$ cat config.mk
export PLATFORM = asap7
export DESIGN_NAME = coeff_to_three_bytes_packer
export DESIGN_NICKNAME = d
export VERILOG_FILES = /design/src/rtl/coeff_to_three_bytes_packer_pkg.sv /design/src/rtl/coeff_to_three_bytes_packer_range_chk.sv /design/src/rtl/coeff_to_three_bytes_packer.sv
export SDC_FILE = /design/constraint.sdc
export NUM_CORES = 1
export LEC_CHECK = 0
export BUFFER_PORTS_ARGS = -buffer_cell BUFx2_ASAP7_75t_R
export CAP_MARGIN = 20
export CORE_ASPECT_RATIO = 0.9
export CORE_MARGIN = 1
export CORE_UTILIZATION = 55
export CORNER = BC
export DETAILED_ROUTE_END_ITERATION = 8
export PLACE_DENSITY = 0.81
export SLEW_MARGIN = 40
export SYNTH_ARGS = -nofsm -noshare
export SYNTH_HDL_FRONTEND = slang
export SYNTH_HIERARCHICAL = 1
export SYNTH_MINIMUM_KEEP_SIZE = 0
export SYNTH_SLANG_ARGS = --single-unit
$ cat constraint.sdc
# times in ps, capacitances in fF
create_clock -name clk -period 210 [get_ports clk]
set_input_delay 21 -clock clk [delete_from_list [all_inputs] [get_ports clk]]
set_output_delay 21 -clock clk [all_outputs]
set_load 3 [all_outputs]
$ cat src/rtl/coeff_to_three_bytes_packer_pkg.sv
// Shared constants and types for the coefficient-to-bytes packer.
// Q, N_COEFF and COEFF_W match the sampler so the two blocks round-trip.
package coeff_to_three_bytes_packer_pkg;

  localparam int          N_COEFF_DEF = 256;
  localparam logic [23:0] Q_DEF       = 24'd8380417;
  localparam int          COEFF_W     = 23;

  typedef enum logic {
    IDLE = 1'b0,
    SEND = 1'b1
  } state_e;

  // MSB-first byte select from the 24-bit b0b1b2 word.
  function automatic logic [7:0] word_byte(
    input logic [23:0] w,
    input logic [1:0]  i
  );
    logic [7:0] b;
    b = 8'h00;
    unique case (1'b1)
      (i == 2'd0): b = w[23:16];
      (i == 2'd1): b = w[15:8];
      (i == 2'd2): b = w[7:0];
      default:     b = 8'h00;
    endcase
    return b;
  endfunction

endpackage

$ cat src/rtl/coeff_to_three_bytes_packer_range_chk.sv
// Combinational range check: oor = coeff >= Q.
// Ports: coeff (24b) in, oor out.
module coeff_range_chk
  import coeff_to_three_bytes_packer_pkg::*;
#(
  parameter logic [23:0] Q = Q_DEF
) (
  input  logic [23:0] coeff,
  output logic        oor
);

  assign oor = (coeff >= Q);

endmodule

$ cat src/rtl/coeff_to_three_bytes_packer.sv
// Packs 23-bit coefficients into 3 MSB-first bytes, 1 byte/cycle.
// Ports: coeff valid/ready in, byte valid/ready out, byte_last, range_err, busy.
module coeff_to_three_bytes_packer
  import coeff_to_three_bytes_packer_pkg::*;
#(
  parameter int          N_COEFF = N_COEFF_DEF,
  parameter logic [23:0] Q       = Q_DEF
) (
  input  logic        clk,
  input  logic        rst,
  input  logic        coeff_valid,
  output logic        coeff_ready,
  input  logic [23:0] coeff,
  output logic        byte_valid,
  input  logic        byte_ready,
  output logic [7:0]  byte_out,
  output logic        byte_last,
  output logic        range_err,
  input  logic        err_clr,
  output logic        busy
);

  localparam int CW = (N_COEFF > 1) ? $clog2(N_COEFF) : 1;

  state_e        state_q, state_d;
  logic [1:0]    idx_q, idx_d;
  logic [23:0]   hold_q, hold_d;
  logic [CW-1:0] cnt_q, cnt_d;
  logic          err_q, err_d;

  logic send, last_b, xfer, accept, oor, at_end;

  coeff_range_chk #(
    .Q (Q)
  ) u_chk (
    .coeff (coeff),
    .oor   (oor)
  );

  assign send   = (state_q == SEND);
  assign last_b = send && (idx_q == 2'd2);
  assign xfer   = send && byte_ready;
  assign at_end = (cnt_q == CW'(N_COEFF - 1));

  // Ready while the final byte drains, so the next word
  // loads in the same cycle and the stream has no gap.
  assign coeff_ready = !rst && (!send || (last_b && byte_ready));
  assign accept      = coeff_valid && coeff_ready;

  assign byte_valid = send;
  assign byte_out   = send ? word_byte(hold_q, idx_q) : 8'h00;
  assign byte_last  = last_b && at_end;
  assign range_err  = err_q;
  assign busy       = send;

  always_comb begin
    state_d = state_q;
    idx_d   = idx_q;
    hold_d  = hold_q;
    cnt_d   = cnt_q;
    err_d   = err_q;
    if (xfer) begin
      if (idx_q == 2'd2) begin
        state_d = IDLE;
        idx_d   = 2'd0;
        cnt_d   = at_end ? '0 : cnt_q + CW'(1);
      end else begin
        idx_d = idx_q + 2'd1;
      end
    end
    if (accept) begin
      state_d = SEND;
      idx_d   = 2'd0;
      hold_d  = {1'b0, coeff[COEFF_W-1:0]};
    end
    // A new error outranks a clear in the same cycle.
    if (accept && oor) begin
      err_d = 1'b1;
    end else if (err_clr) begin
      err_d = 1'b0;
    end
  end

  always_ff @(posedge clk) begin
    if (rst) begin
      state_q <= IDLE;
      idx_q   <= 2'd0;
      hold_q  <= 24'h0;
      cnt_q   <= '0;
      err_q   <= 1'b0;
    end else begin
      state_q <= state_d;
      idx_q   <= idx_d;
      hold_q  <= hold_d;
      cnt_q   <= cnt_d;
      err_q   <= err_d;
    end
  end

endmodule

* Yosys cells after proc, flatten, opt, wreduce, memory -nomap -nowiden *
Cells that the tools add are included.

operators by class
  add/sub/neg operators = 2
  order comparisons = 1
  equality and inequality tests = 3
  multiplexer cells = 9
  reductions and logical operators = 17

operator list
  kind                                                                 count
  greater-or-equal comparator 24 x 23 -> 1 bit, second input constant  1
  one-hot mux 8 bit (3 select lines)                                   1
  two-way mux 8 bit                                                    2
  adder 8 x 1 -> 8 bit, second input constant                          1
  equality test 8 bit, second input constant                           1
  logical AND 1 bit                                                    7
  nonzero test 2 bit                                                   3
  two-way mux 1 bit                                                    5
  AND reduction 2 bit                                                  2
  adder 2 x 1 -> 2 bit, second input constant                          1
  equality test 2 x 1 -> 1 bit, second input constant                  1
  equality test 2 bit, second input constant                           1
  zero test 1 bit                                                      2
  zero test 2 bit                                                      1
  two-way mux 2 bit                                                    1
  OR reduction 2 bit                                                   1
  logical OR 1 bit                                                     1

word-level totals
  bits in registers = 35
  input bits = 29
  output and inout bits = 13
  word-level logic and storage cells = 37

* Depth between registers and ports, before layout *
Gate-level depths: netlist (run 1).

  depth after elaboration = 8
  gate-level depth with buffers = 6
  depth with buffers taken out = 5

* Cells and area by module *
The synthesis (run 1) kept the hierarchy.

by module, submodules not included
  module                       instances  cells each  area an instance (um^2)  sequential area each (um^2)
  coeff_to_three_bytes_packer  1          208         25.792                   10.206
  coeff_range_chk              1          9           0.875                    0.000

* Worst setup path before layout (run 1) *
OpenSTA, ideal clock, no wires.

  path type = register -> register
  from = reg cnt_q[0]
  to = reg cnt_q[3]
  setup time = 15.0 ps
  arrival = 161.0 ps
  required time = 195.0 ps
  slack = 33.9 ps
  cell stages (with the launch flop) = 6
  path buffers = 1
  period minus slack after synthesis = 176.1 ps
  cells stage by stage = DFFHQNx1 OR3x1 OR5x1 BUFx3 XOR2x2 AND2x2

between the ends
  word-level cells in the longest chain between the ends = 2
  elaborated cells between the ends (all ways) = 3
  those cells by class = add/sub (1); eq/ne (1); mux (1)

RTL lines
  element                                                             RTL line                                                              text
  start: declaration                                                  coeff_to_three_bytes_packer.sv:28                                     logic [CW-1:0] cnt_q, cnt_d;
  start signal: assignment                                            coeff_to_three_bytes_packer.sv:95                                     cnt_q <= cnt_d;
  adder 8 x 1 -> 8 bit / equality test 8 bit (equally long branches)  coeff_to_three_bytes_packer.sv:66, coeff_to_three_bytes_packer.sv:43
  two-way mux 8 bit (*)                                               coeff_to_three_bytes_packer.sv:66                                     cnt_d = at_end ? '0 : cnt_q + CW'(1);

Mark *: on every way between the ends. The rest lies on a longest branch, timed or not.
A chain may end at the register's enable or synchronous reset.

* Worst setup path in the final report (run 1) *
  from = reg cnt_q[0]
  to = out byte_last

between the ends
  word-level cells in the longest chain between the ends = 2

RTL lines
  element              RTL line                           text
  equality test 8 bit  coeff_to_three_bytes_packer.sv:43  assign at_end = (cnt_q == CW'(N_COEFF - 1));
  logical AND 1 bit    coeff_to_three_bytes_packer.sv:52  assign byte_last = last_b && at_end;
  end: declaration     coeff_to_three_bytes_packer.sv:17  output logic byte_last,

No other way between the ends.

==> impl_metrics.py, run 1 <==
metrics = {
    "power_and_ir_drop": {
        "p_comb_frac": 0.178,
        "power.share.clock": 0.283,
        "netSwitchingPower_uw": 135,
        "p_int_uw": 373,
        "p_sw_frac": 0.266,
        "power_leakage_uw": 0.0206,
        "peakVddDrop_uv": 3780,
        "p_total_uw": 508,
        "p_seq_frac": 0.539,
        "powerDensity_nw_per_um2": 16000,
    },
    "timing": {
        "fin_crit_ps": 208,
        "rsz0062_at_grt": "yes",
        "hold_violations": 0,
        "setup_slack_ps": 1.68,
        "max_freq_mhz": 4800,
        "drv_slew": 0,
        "tightest_slew_ps": 47.9,
        "finClkSkew_ps": 2.81,
        "finalSetupViolCount": 0,
        "setup_tns_ps": 0,
        "fin_crit_sh": 0.992,
        "slew_headroom": 0.850,
    },
    "worst_setup_path": {
        "cpPeakStageDelay_ps": 41,
        "start_kind": "flip-flop",
        "cp.buffers_inverters": 2,
        "crit_slowest_cell": "DFFHQNx1",
        "path_max_fanout": 3,
        "critPathMostFrequentCell": "OR3x1",
        "crit_chain": "OR3x1 > OR3x1 > OR5x1 > INVx1 > BUFx3",
        "endpoint_kind": "primary output",
        "crit_required_ps": 189,
        "critPathKind": "reg2out",
        "crit_family": "simple AND/OR/NAND/NOR gates",
        "worstPathArrival_ps": 187,
    },
    "finish": {
        "syn2layout_area_growth_pct": 19.2,
        "layout-drive-gt1-share": 0.466,
        "num-nets-final": 292,
        "final_core_util": 0.673,
        "antenna_cells": 0,
        "fillCellCount": 285,
    },
    "synth": {
        "ys_seq_area_frac": 0.383,
        "syn_area_per_cell_um2": 0.123,
        "synth_most_common_cell": "DFFHQNx1",
        "synth_top_area_share": 0.383,
        "yosys.area.top_type": "DFFHQNx1",
        "ys_top_cells_by_count": "DFFHQNx1, INVx1, AND2x2",
        "ys_ff_latch": 35,
        "synth-async-reset-ratio": 0,
        "synthFlopType": "DFFHQNx1",
        "syn_inst": 217,
        "yosysWarnings": 33,
        "ys_types": 30,
        "syn_area_um2": 26.7,
        "synth.area.top_cells": "DFFHQNx1, AO32x1, AND2x2, INVx1, BUFx2",
        "syn-num-nets": 246,
    },
    "worst_hold_path": {
        "hold_path_class": "in2reg",
    },
    "clock_tree": {
        "cts_buffer_depth": 2,
        "cts_sinks": 35,
        "cts_tree": "built",
        "cts_max_level": 2,
        "clock_latency_ps": 37,
        "cts_inserted_buffers": 5,
        "clk_pin_slew_ps": 24,
        "cts_root_buffer": "BUFx2",
    },
    "flow_run": {
        "max-cap-violations": 0,
    },
    "drt": {
        "drc_errors": 0,
        "wl_per_cell_um": 1.63,
        "drt-total-wl_um": 510,
        "routed_via_density": 6.67,
        "first_iter_violations": 62,
        "vias": 2082,
        "final_antenna_net_count": 0,
        "first_pass_iters": 3,
    },
    "die": {
        "coreArea_um2": 47.2,
        "die_h_um": 8.61,
        "ios": 42,
        "start_util": 0.565,
        "fp.dieW_um": 9.34,
        "die-area_um2": 80.4,
        "row_count": 24,
    },
    "grt": {
        "grt_use_total": 0.0815,
        "gr-usage-m3": 0.159,
        "grt_pass1_vias": 2005,
        "m2_usage": 0.169,
        "top_usage_layer": "M2",
        "grt_pass1_wl_um": 847,
        "grtUsagem4": 0.0358,
        "grt_max_degree": 26,
        "grt_overflow": 0,
    },
    "placement": {
        "place.gp.congestion": 0.517,
        "numPortBuffers": 41,
        "dpl_worst_slack_ps": 25.1,
        "detailed_place_hpwl_um": 380,
    },
    "outcome": {
        "status": "finished clean",
    },
}
[cell type report]
cell class,instances,area [um^2],share of cell area
flip-flops and latches,35,10.2,0.322
multi-input cells,128,13.5,0.423
well taps,48,1.40,0.0440
clock buffers,8,0.671,0.0211
inverters,35,1.56,0.0491
repair buffers,58,4.48,0.141
[power groups by stage]
stage | Clock (uW) | Combinational [uW] | Sequential [uW]
CTS | 145 | 90.1 | 274
detailed placement | 0 | 89.4 | 284
global placement | 0 | 88.9 | 284
global route | 151 | 94.7 | 275
finish | 144 | 90.7 | 274
floorplan | 0 | 68.0 | 281
[cells in the final DEF (no fill, tap or decap), types with 2 or more instances in the layout]
cell type  Yosys  final
OR5x1          2      2
AOI21x1        2      2
OAI21x1        4      4
BUFx4f         0      2
AND2x2        27     26
AND3x2         2      2
BUFx3          3     17
OR4x1          7      7
AO31x2         2      2
DFFHQNx1      35     34
AND4x1         4      4
NAND2x1        8      8
BUFx2         15     47
AO32x1        23     23
AO21x1         2      2
OA211x2        8      8
OR2x4          2      2
OR3x1          7      7
INVx1         33     33
NOR2x1         2      2
AND3x1        10     10
OA21x2         9      9
INVx2          2      2
[what timing repair did]
action | in CTS | in global routing
gates resized for setup | 1 | 2
pin swaps | 0 | 3
setup endpoints to repair | 2 | 2
setup buffers | 5 | 2
hold buffers | 1 | 0
hold endpoints to repair | 2 | 0
[metrics by stage]
stage / hold WS, ps / cells / cell area (um^2)
floorplan: 15.7 / 217 / 26.7
global placement: 31.7 / 296 / 30.3
detailed placement: 31.8 / 296 / 30.3
CTS: 2.04 / 310 / 31.5
global route: 1.76 / 312 / 31.8
finish: 3.39 / 312 / 31.8
[tightest hold or removal path, stage by stage]
cell	delay [ps]
BUFx2	10
BUFx2	15
AOI21x1	6
[flip-flops by register name, summed over array words and instances (netlist names)]
| name | count |
|---|---|
| busy | 1 |
| hold_q | 23 |
| range_err | 1 |
| idx_q | 2 |
| cnt_q | 8 |
[worst paths after layout]
path	from	endpoint	slack, ps	depth (start not counted)
worst min-delay path	rst	busy	3	3
worst max register to register	idx_q[1]	cnt_q[3]	40	4
worst max-delay path	cnt_q[0]	byte_last	2	5
worst min register to register	hold_q[6]	hold_q[6]	46	2
[metal layers]
layer  share of wire  routed length (um)  vias to the layer above
M3              0.47                 242                      126
M4              0.12                  59                       32
M2              0.35                 181                     1073
M6                 0                   0                        0
M7                 0                   0                        -
M5             0.051                  26                        0
M1                 -                   -                      851
[cells by family after synthesis]
kind of cell / share of synthesized area
and+or+nand+nor: 0.261
AOI/OAI and AO/OA: 0.230
buffers and inverters: 0.115
DFF: 0.383
xor gates and xnor gates: 0.0120
Note: power is estimated with default switching activity, not from simulation.
==> run 2, diff against run 1 <==
--- a/config.mk
+++ b/config.mk
@@ -13,6 +13,7 @@
 export CORNER = BC
 export DETAILED_ROUTE_END_ITERATION = 8
 export PLACE_DENSITY = 0.81
+export REMOVE_ABC_BUFFERS = 1
 export SLEW_MARGIN = 40
 export SYNTH_ARGS = -nofsm -noshare
 export SYNTH_HDL_FRONTEND = slang
==> impl_metrics.py, run 2 (synthesis gave the netlist of run 1 again) <==
metrics = {
    "timing": {
        "fin_crit_ps": 210,
        "drv_slew": 0,
        "finClkSkew_ps": 3.83,
        "rsz0062_at_grt": "yes",
        "slew_headroom": 0.648,
        "tightest_slew_ps": 113,
        "finalSetupViolCount": 1,
        "fin_crit_sh": 1.00,
        "hold_violations": 0,
        "setup_slack_ps": -0.396,
        "max_freq_mhz": 4750,
        "holdWs_ps": 2.96,
    },
    "placement": {
        "detailed_place_hpwl_um": 366,
        "place.gp.congestion": 0.512,
        "post_dp_cell_area_um2": 30.2,
        "place_inst": 294,
        "numPortBuffers": 41,
    },
    "finish": {
        "stdcell_area_um2": 31.8,
        "fillCellCount": 263,
        "largest_reg_flops": 23,
        "final_common_cell": "BUFx2",
        "stdcell_count": 311,
        "layout_common_cells": "BUFx2, INVx1, DFFHQNx1",
        "top_register": "hold_q",
        "largest_registers": "hold_q x23, cnt_q x8, idx_q x2",
        "layout-drive-gt1-share": 0.468,
        "num-nets-final": 291,
        "syn2layout_area_growth_pct": 19.2,
        "antenna_cells": 0,
    },
    "grt": {
        "grt_overflow": 0,
        "grt_pass1_vias": 2023,
        "grt_max_degree": 26,
        "grt_use_total": 0.0824,
        "grt_pass1_wl_um": 847,
    },
    "die": {
        "start_util": 0.565,
        "ios": 42,
        "coreArea_um2": 47.2,
        "fp.dieW_um": 9.34,
        "die_h_um": 8.61,
        "row_count": 24,
        "die-area_um2": 80.4,
    },
    "clock_tree": {
        "cts_root_buffer": "BUFx2",
        "clock_latency_ps": 39,
        "cts_inserted_buffers": 5,
        "cts_max_level": 2,
        "cts_sinks": 35,
        "clk_pin_slew_ps": 24,
        "cts_tree": "built",
        "cts_buffer_depth": 2,
    },
    "worst_setup_path": {
        "worstPathArrival_ps": 189,
        "timing.rr.end": "hold_q[6]",
        "r2r_start": "idx_q[1]",
        "critPathKind": "reg2out",
        "endpoint_kind": "primary output",
        "worstRegToRegCells": 4,
        "r2r_slack_ps": 33,
        "crit_required_ps": 189,
        "start_kind": "flip-flop",
        "path_max_fanout": 3,
    },
    "drt": {
        "drt-total-wl_um": 516,
        "first_iter_violations": 58,
        "first_pass_iters": 3,
        "routed_via_density": 6.80,
        "wl_per_cell_um": 1.66,
        "vias": 2114,
        "drc_errors": 0,
        "final_antenna_net_count": 0,
    },
    "power_and_ir_drop": {
        "peakVddDrop_uv": 3380,
        "powerDensity_nw_per_um2": 16500,
        "power_leakage_uw": 0.0207,
        "p_total_uw": 524,
    },
    "worst_hold_path": {
        "min_path_cells": 3,
        "hp-start": "err_clr",
        "hold_end": "range_err",
        "hold_path_class": "in2reg",
    },
    "flow_run": {
        "max-cap-violations": 0,
    },
    "outcome": {
        "status": "complete, but fails checks",
        "failed_checks": "setup timing",
    },
}
run 2: cell count changes in the layout (fill, tap and decap cells not counted), sizes merged:
| cell | previous run | this run |
|---|---|---|
| BUF | 66 | 65 |
run 2: layout make-up:
type	instances	area, um^2	area share
Timing Repair Buffer	57	4.40	0.138
Inverter	35	1.56	0.0491
Tap cell	48	1.40	0.0440
Clock buffer	8	0.744	0.0234
Sequential cell	35	10.2	0.322
Multi-Input combinational cell	128	13.5	0.423
run 2: worst max-delay path by stage:
| stage | depth (start not counted) | end | start |
|---|---|---|---|
| floorplan | 4 | hold_q[0] | idx_q[1] |
| global placement | 4 | cnt_q[3] | cnt_q[0] |
| detailed placement | 4 | cnt_q[3] | cnt_q[0] |
| CTS | 5 | byte_last | cnt_q[0] |
| global route | 5 | byte_last | cnt_q[0] |
| finish | 5 | byte_last | cnt_q[0] |
run 2: worst max-delay path, cell delays in order, from the launching register on:
cell      delay (ps)
DFFHQNx1          41
OR3x1             29
OR3x1             26
OR5x1             33
INVx1              7
BUFx3             14
run 2: per-stage QoR:
step / setup WS, ps / TNS [ps] / util
4_1_cts: -2.20 / -2.20 / 0.667
3_3_place_gp: 28.1 / 0 / 0.639
6_report: -0.396 / -0.396 / 0.673
5_1_grt: -6.48 / -6.48 / 0.673
2_1_floorplan: -3.46 / -81.4 / -
3_5_place_dp: 25.7 / 0 / 0.639
run 2: routing by layer:
metal  GRT usage  vias to the layer above  wire [um]
M7             0                        -          0
M6             0                        0          0
M5        0.0430                        0         35
M4        0.0373                       35         58
M3         0.152                      131        237
M2         0.172                     1099        186
M1             -                      849          -
run 2: power breakdown:
part / leakage (uW) / total [uW] / switching (uW) / internal (uW)
sequential: 0.00579 / 274 / 7.04 / 267
clock: 0.000533 / 160 / 84.0 / 76.1
combinational: 0.0143 / 90.2 / 44.7 / 45.5
run 2: timing repair:
action	in CTS	in global routing
resized for setup	2	3
pin swaps	1	3
endpoints found under the setup margin	2	6
endpoints found under the hold margin	2	1
setup buffers	5	2
hold buffers	1	1
==> run 3, diff against run 2 <==
--- a/config.mk
+++ b/config.mk
@@ -5,6 +5,7 @@
 export SDC_FILE = /design/constraint.sdc
 export NUM_CORES = 1
 export LEC_CHECK = 0
+export ABC_AREA = 1
 export BUFFER_PORTS_ARGS = -buffer_cell BUFx2_ASAP7_75t_R
 export CAP_MARGIN = 20
 export CORE_ASPECT_RATIO = 0.9
==> impl_metrics.py, run 3 <==
metrics = {
    "synth": {
        "ys_top_cells_by_count": "INVx1, DFFHQNx1, NOR2x1",
        "yosysWarnings": 33,
        "syn_inst": 212,
        "yosys.area.top_type": "DFFHQNx1",
        "synth_top_area_share": 0.381,
        "synthFlopType": "DFFHQNx1",
        "synth_most_common_cell": "INVx1",
        "ys_seq_area_frac": 0.381,
        "syn_area_um2": 26.8,
        "synth-async-reset-ratio": 0,
        "syn_area_per_cell_um2": 0.126,
        "ys_ff_latch": 35,
        "ys_types": 27,
        "synth.area.top_cells": "DFFHQNx1, OAI22x1, NOR2x1, INVx1, NAND2x1",
    },
    "worst_setup_path": {
        "crit_family": "compound AO/OA/AOI/OAI gates",
        "crit_slowest_cell": "DFFHQNx1",
        "critPathKind": "reg2out",
        "crit_required_ps": 189,
        "path_max_fanout": 7,
        "crit_chain": "BUFx3 > NOR2x1 > AO22x1 > OA21x2 > BUFx2",
        "start_kind": "flip-flop",
        "cpPeakStageDelay_ps": 43,
        "cp.buffers_inverters": 2,
        "endpoint_kind": "primary output",
        "worstPathArrival_ps": 183,
    },
    "die": {
        "coreArea_um2": 47.2,
        "row_count": 24,
        "fp.dieW_um": 9.36,
        "die_h_um": 8.62,
        "die-area_um2": 80.6,
        "start_util": 0.567,
        "ios": 42,
    },
    "drt": {
        "first_pass_iters": 2,
        "wl_per_cell_um": 1.45,
        "wl_m2_um": 185,
        "top_layer": "M5",
        "routed_via_density": 5.72,
        "first_iter_violations": 12,
        "route.m4.wl_um": 33,
        "drc_errors": 0,
        "vias": 1910,
        "drt-total-wl_um": 485,
        "wl_m3_um": 235,
        "final_antenna_net_count": 0,
    },
    "finish": {
        "top_register": "hold_q",
        "final_common_cell": "BUFx2",
        "largest_reg_flops": 23,
        "largest_registers": "hold_q x23, cnt_q x8, idx_q x2",
        "layout-drive-gt1-share": 0.399,
        "final_core_util": 0.712,
        "multi_input_area_um2": 13.4,
        "antenna_cells": 0,
        "syn2layout_area_growth_pct": 25.6,
        "regArea_um2": 10.2,
        "stdcell_count": 334,
        "fillCellCount": 265,
        "num-nets-final": 314,
        "stdcell_area_um2": 33.7,
        "layout_common_cells": "BUFx2, INVx1, DFFHQNx1",
    },
    "worst_hold_path": {
        "hold_path_class": "in2reg",
    },
    "timing": {
        "slew_headroom": 0.847,
        "hold_violations": 0,
        "fin_crit_ps": 204,
        "drv_slew": 0,
        "tightest_slew_ps": 48.8,
        "finClkSkew_ps": 2.90,
        "max_freq_mhz": 4910,
        "finalSetupViolCount": 0,
        "fin_crit_sh": 0.970,
    },
    "power_and_ir_drop": {
        "power_leakage_uw": 0.0185,
        "powerDensity_nw_per_um2": 15400,
        "peakVddDrop_uv": 3550,
        "p_total_uw": 517,
    },
    "placement": {
        "detailed_place_hpwl_um": 354,
        "post_dp_cell_area_um2": 31.0,
        "numPortBuffers": 41,
        "place_inst": 299,
        "place.gp.congestion": 0.496,
    },
    "clock_tree": {
        "cts_inserted_buffers": 5,
        "clock_latency_ps": 37,
        "clk_pin_slew_ps": 24,
        "cts_sinks": 35,
        "cts_buffer_depth": 2,
        "cts_root_buffer": "BUFx2",
        "cts_max_level": 2,
        "cts_tree": "built",
    },
    "grt": {
        "grt_use_total": 0.0808,
        "grt_max_degree": 25,
        "grt_pass1_wl_um": 833,
        "grt_pass1_vias": 1904,
        "grt_overflow": 0,
    },
    "flow_run": {
        "max-cap-violations": 0,
    },
    "outcome": {
        "status": "finished clean",
    },
}
run 3: cell families (layout without fill, tap and decap cells):
logic type | count (synthesis) | count (layout) | synth area share
AO/OA/AOI/OAI | 54 | 54 | 0.255
buffers and inverters | 60 | 134 | 0.118
flip-flops | 35 | 35 | 0.381
AND/OR/NAND/NOR | 63 | 63 | 0.246
run 3: final cells by class:
class,count,share of cell area
Multi-Input combinational cell,117,0.399
Sequential cell,35,0.304
Timing Repair Buffer,72,0.162
Inverter,54,0.0741
Tap cell,48,0.0416
Clock buffer,8,0.0199
run 3: metrics by stage:
stage / setup TNS, ps / hold WS, ps / setup WS, ps
floorplan: 0 / 15.7 / 6.82
global placement: 0 / 34.9 / 30.9
detailed placement: 0 / 34.8 / 28.1
CTS: 0 / 2.99 / 0.391
global route: -1.33 / 2.11 / -0.673
finish: 0 / 3.95 / 6.31
run 3: timing repair:
action,CTS,global route
hold buffers,25,0
resized for setup,1,1
endpoints found under the setup margin,6,8
setup buffers,1,1
endpoints found under the hold margin,24,0
run 3: layer usage:
layer | vias to the layer above | GRT usage
M1 | 819 | -
M2 | 983 | 0.165
M5 | 0 | 0.0440
M7 | - | 0
M6 | 0 | 0
M3 | 77 | 0.157
M4 | 31 | 0.0294
run 3: power breakdown:
| part | internal [uW] | leakage, uW | switching (uW) |
|---|---|---|---|
| Sequential | 264 | 0.00576 | 9.31 |
| Combinational | 43.4 | 0.0123 | 54.0 |
| Clock | 60.9 | 0.000435 | 84.8 |
| Total | 369 | 0.0185 | 148 |
run 3: worst paths after layout:
check / start / end / slack (ps) / cells past startpoint
setup / recovery: idx_q[0] / byte_out[1] / 6 / 5
setup reg to reg: idx_q[1] / hold_q[2] / 33 / 7
hold / removal: coeff_valid / busy / 4 / 2
hold reg to reg: hold_q[21] / hold_q[21] / 36 / 1
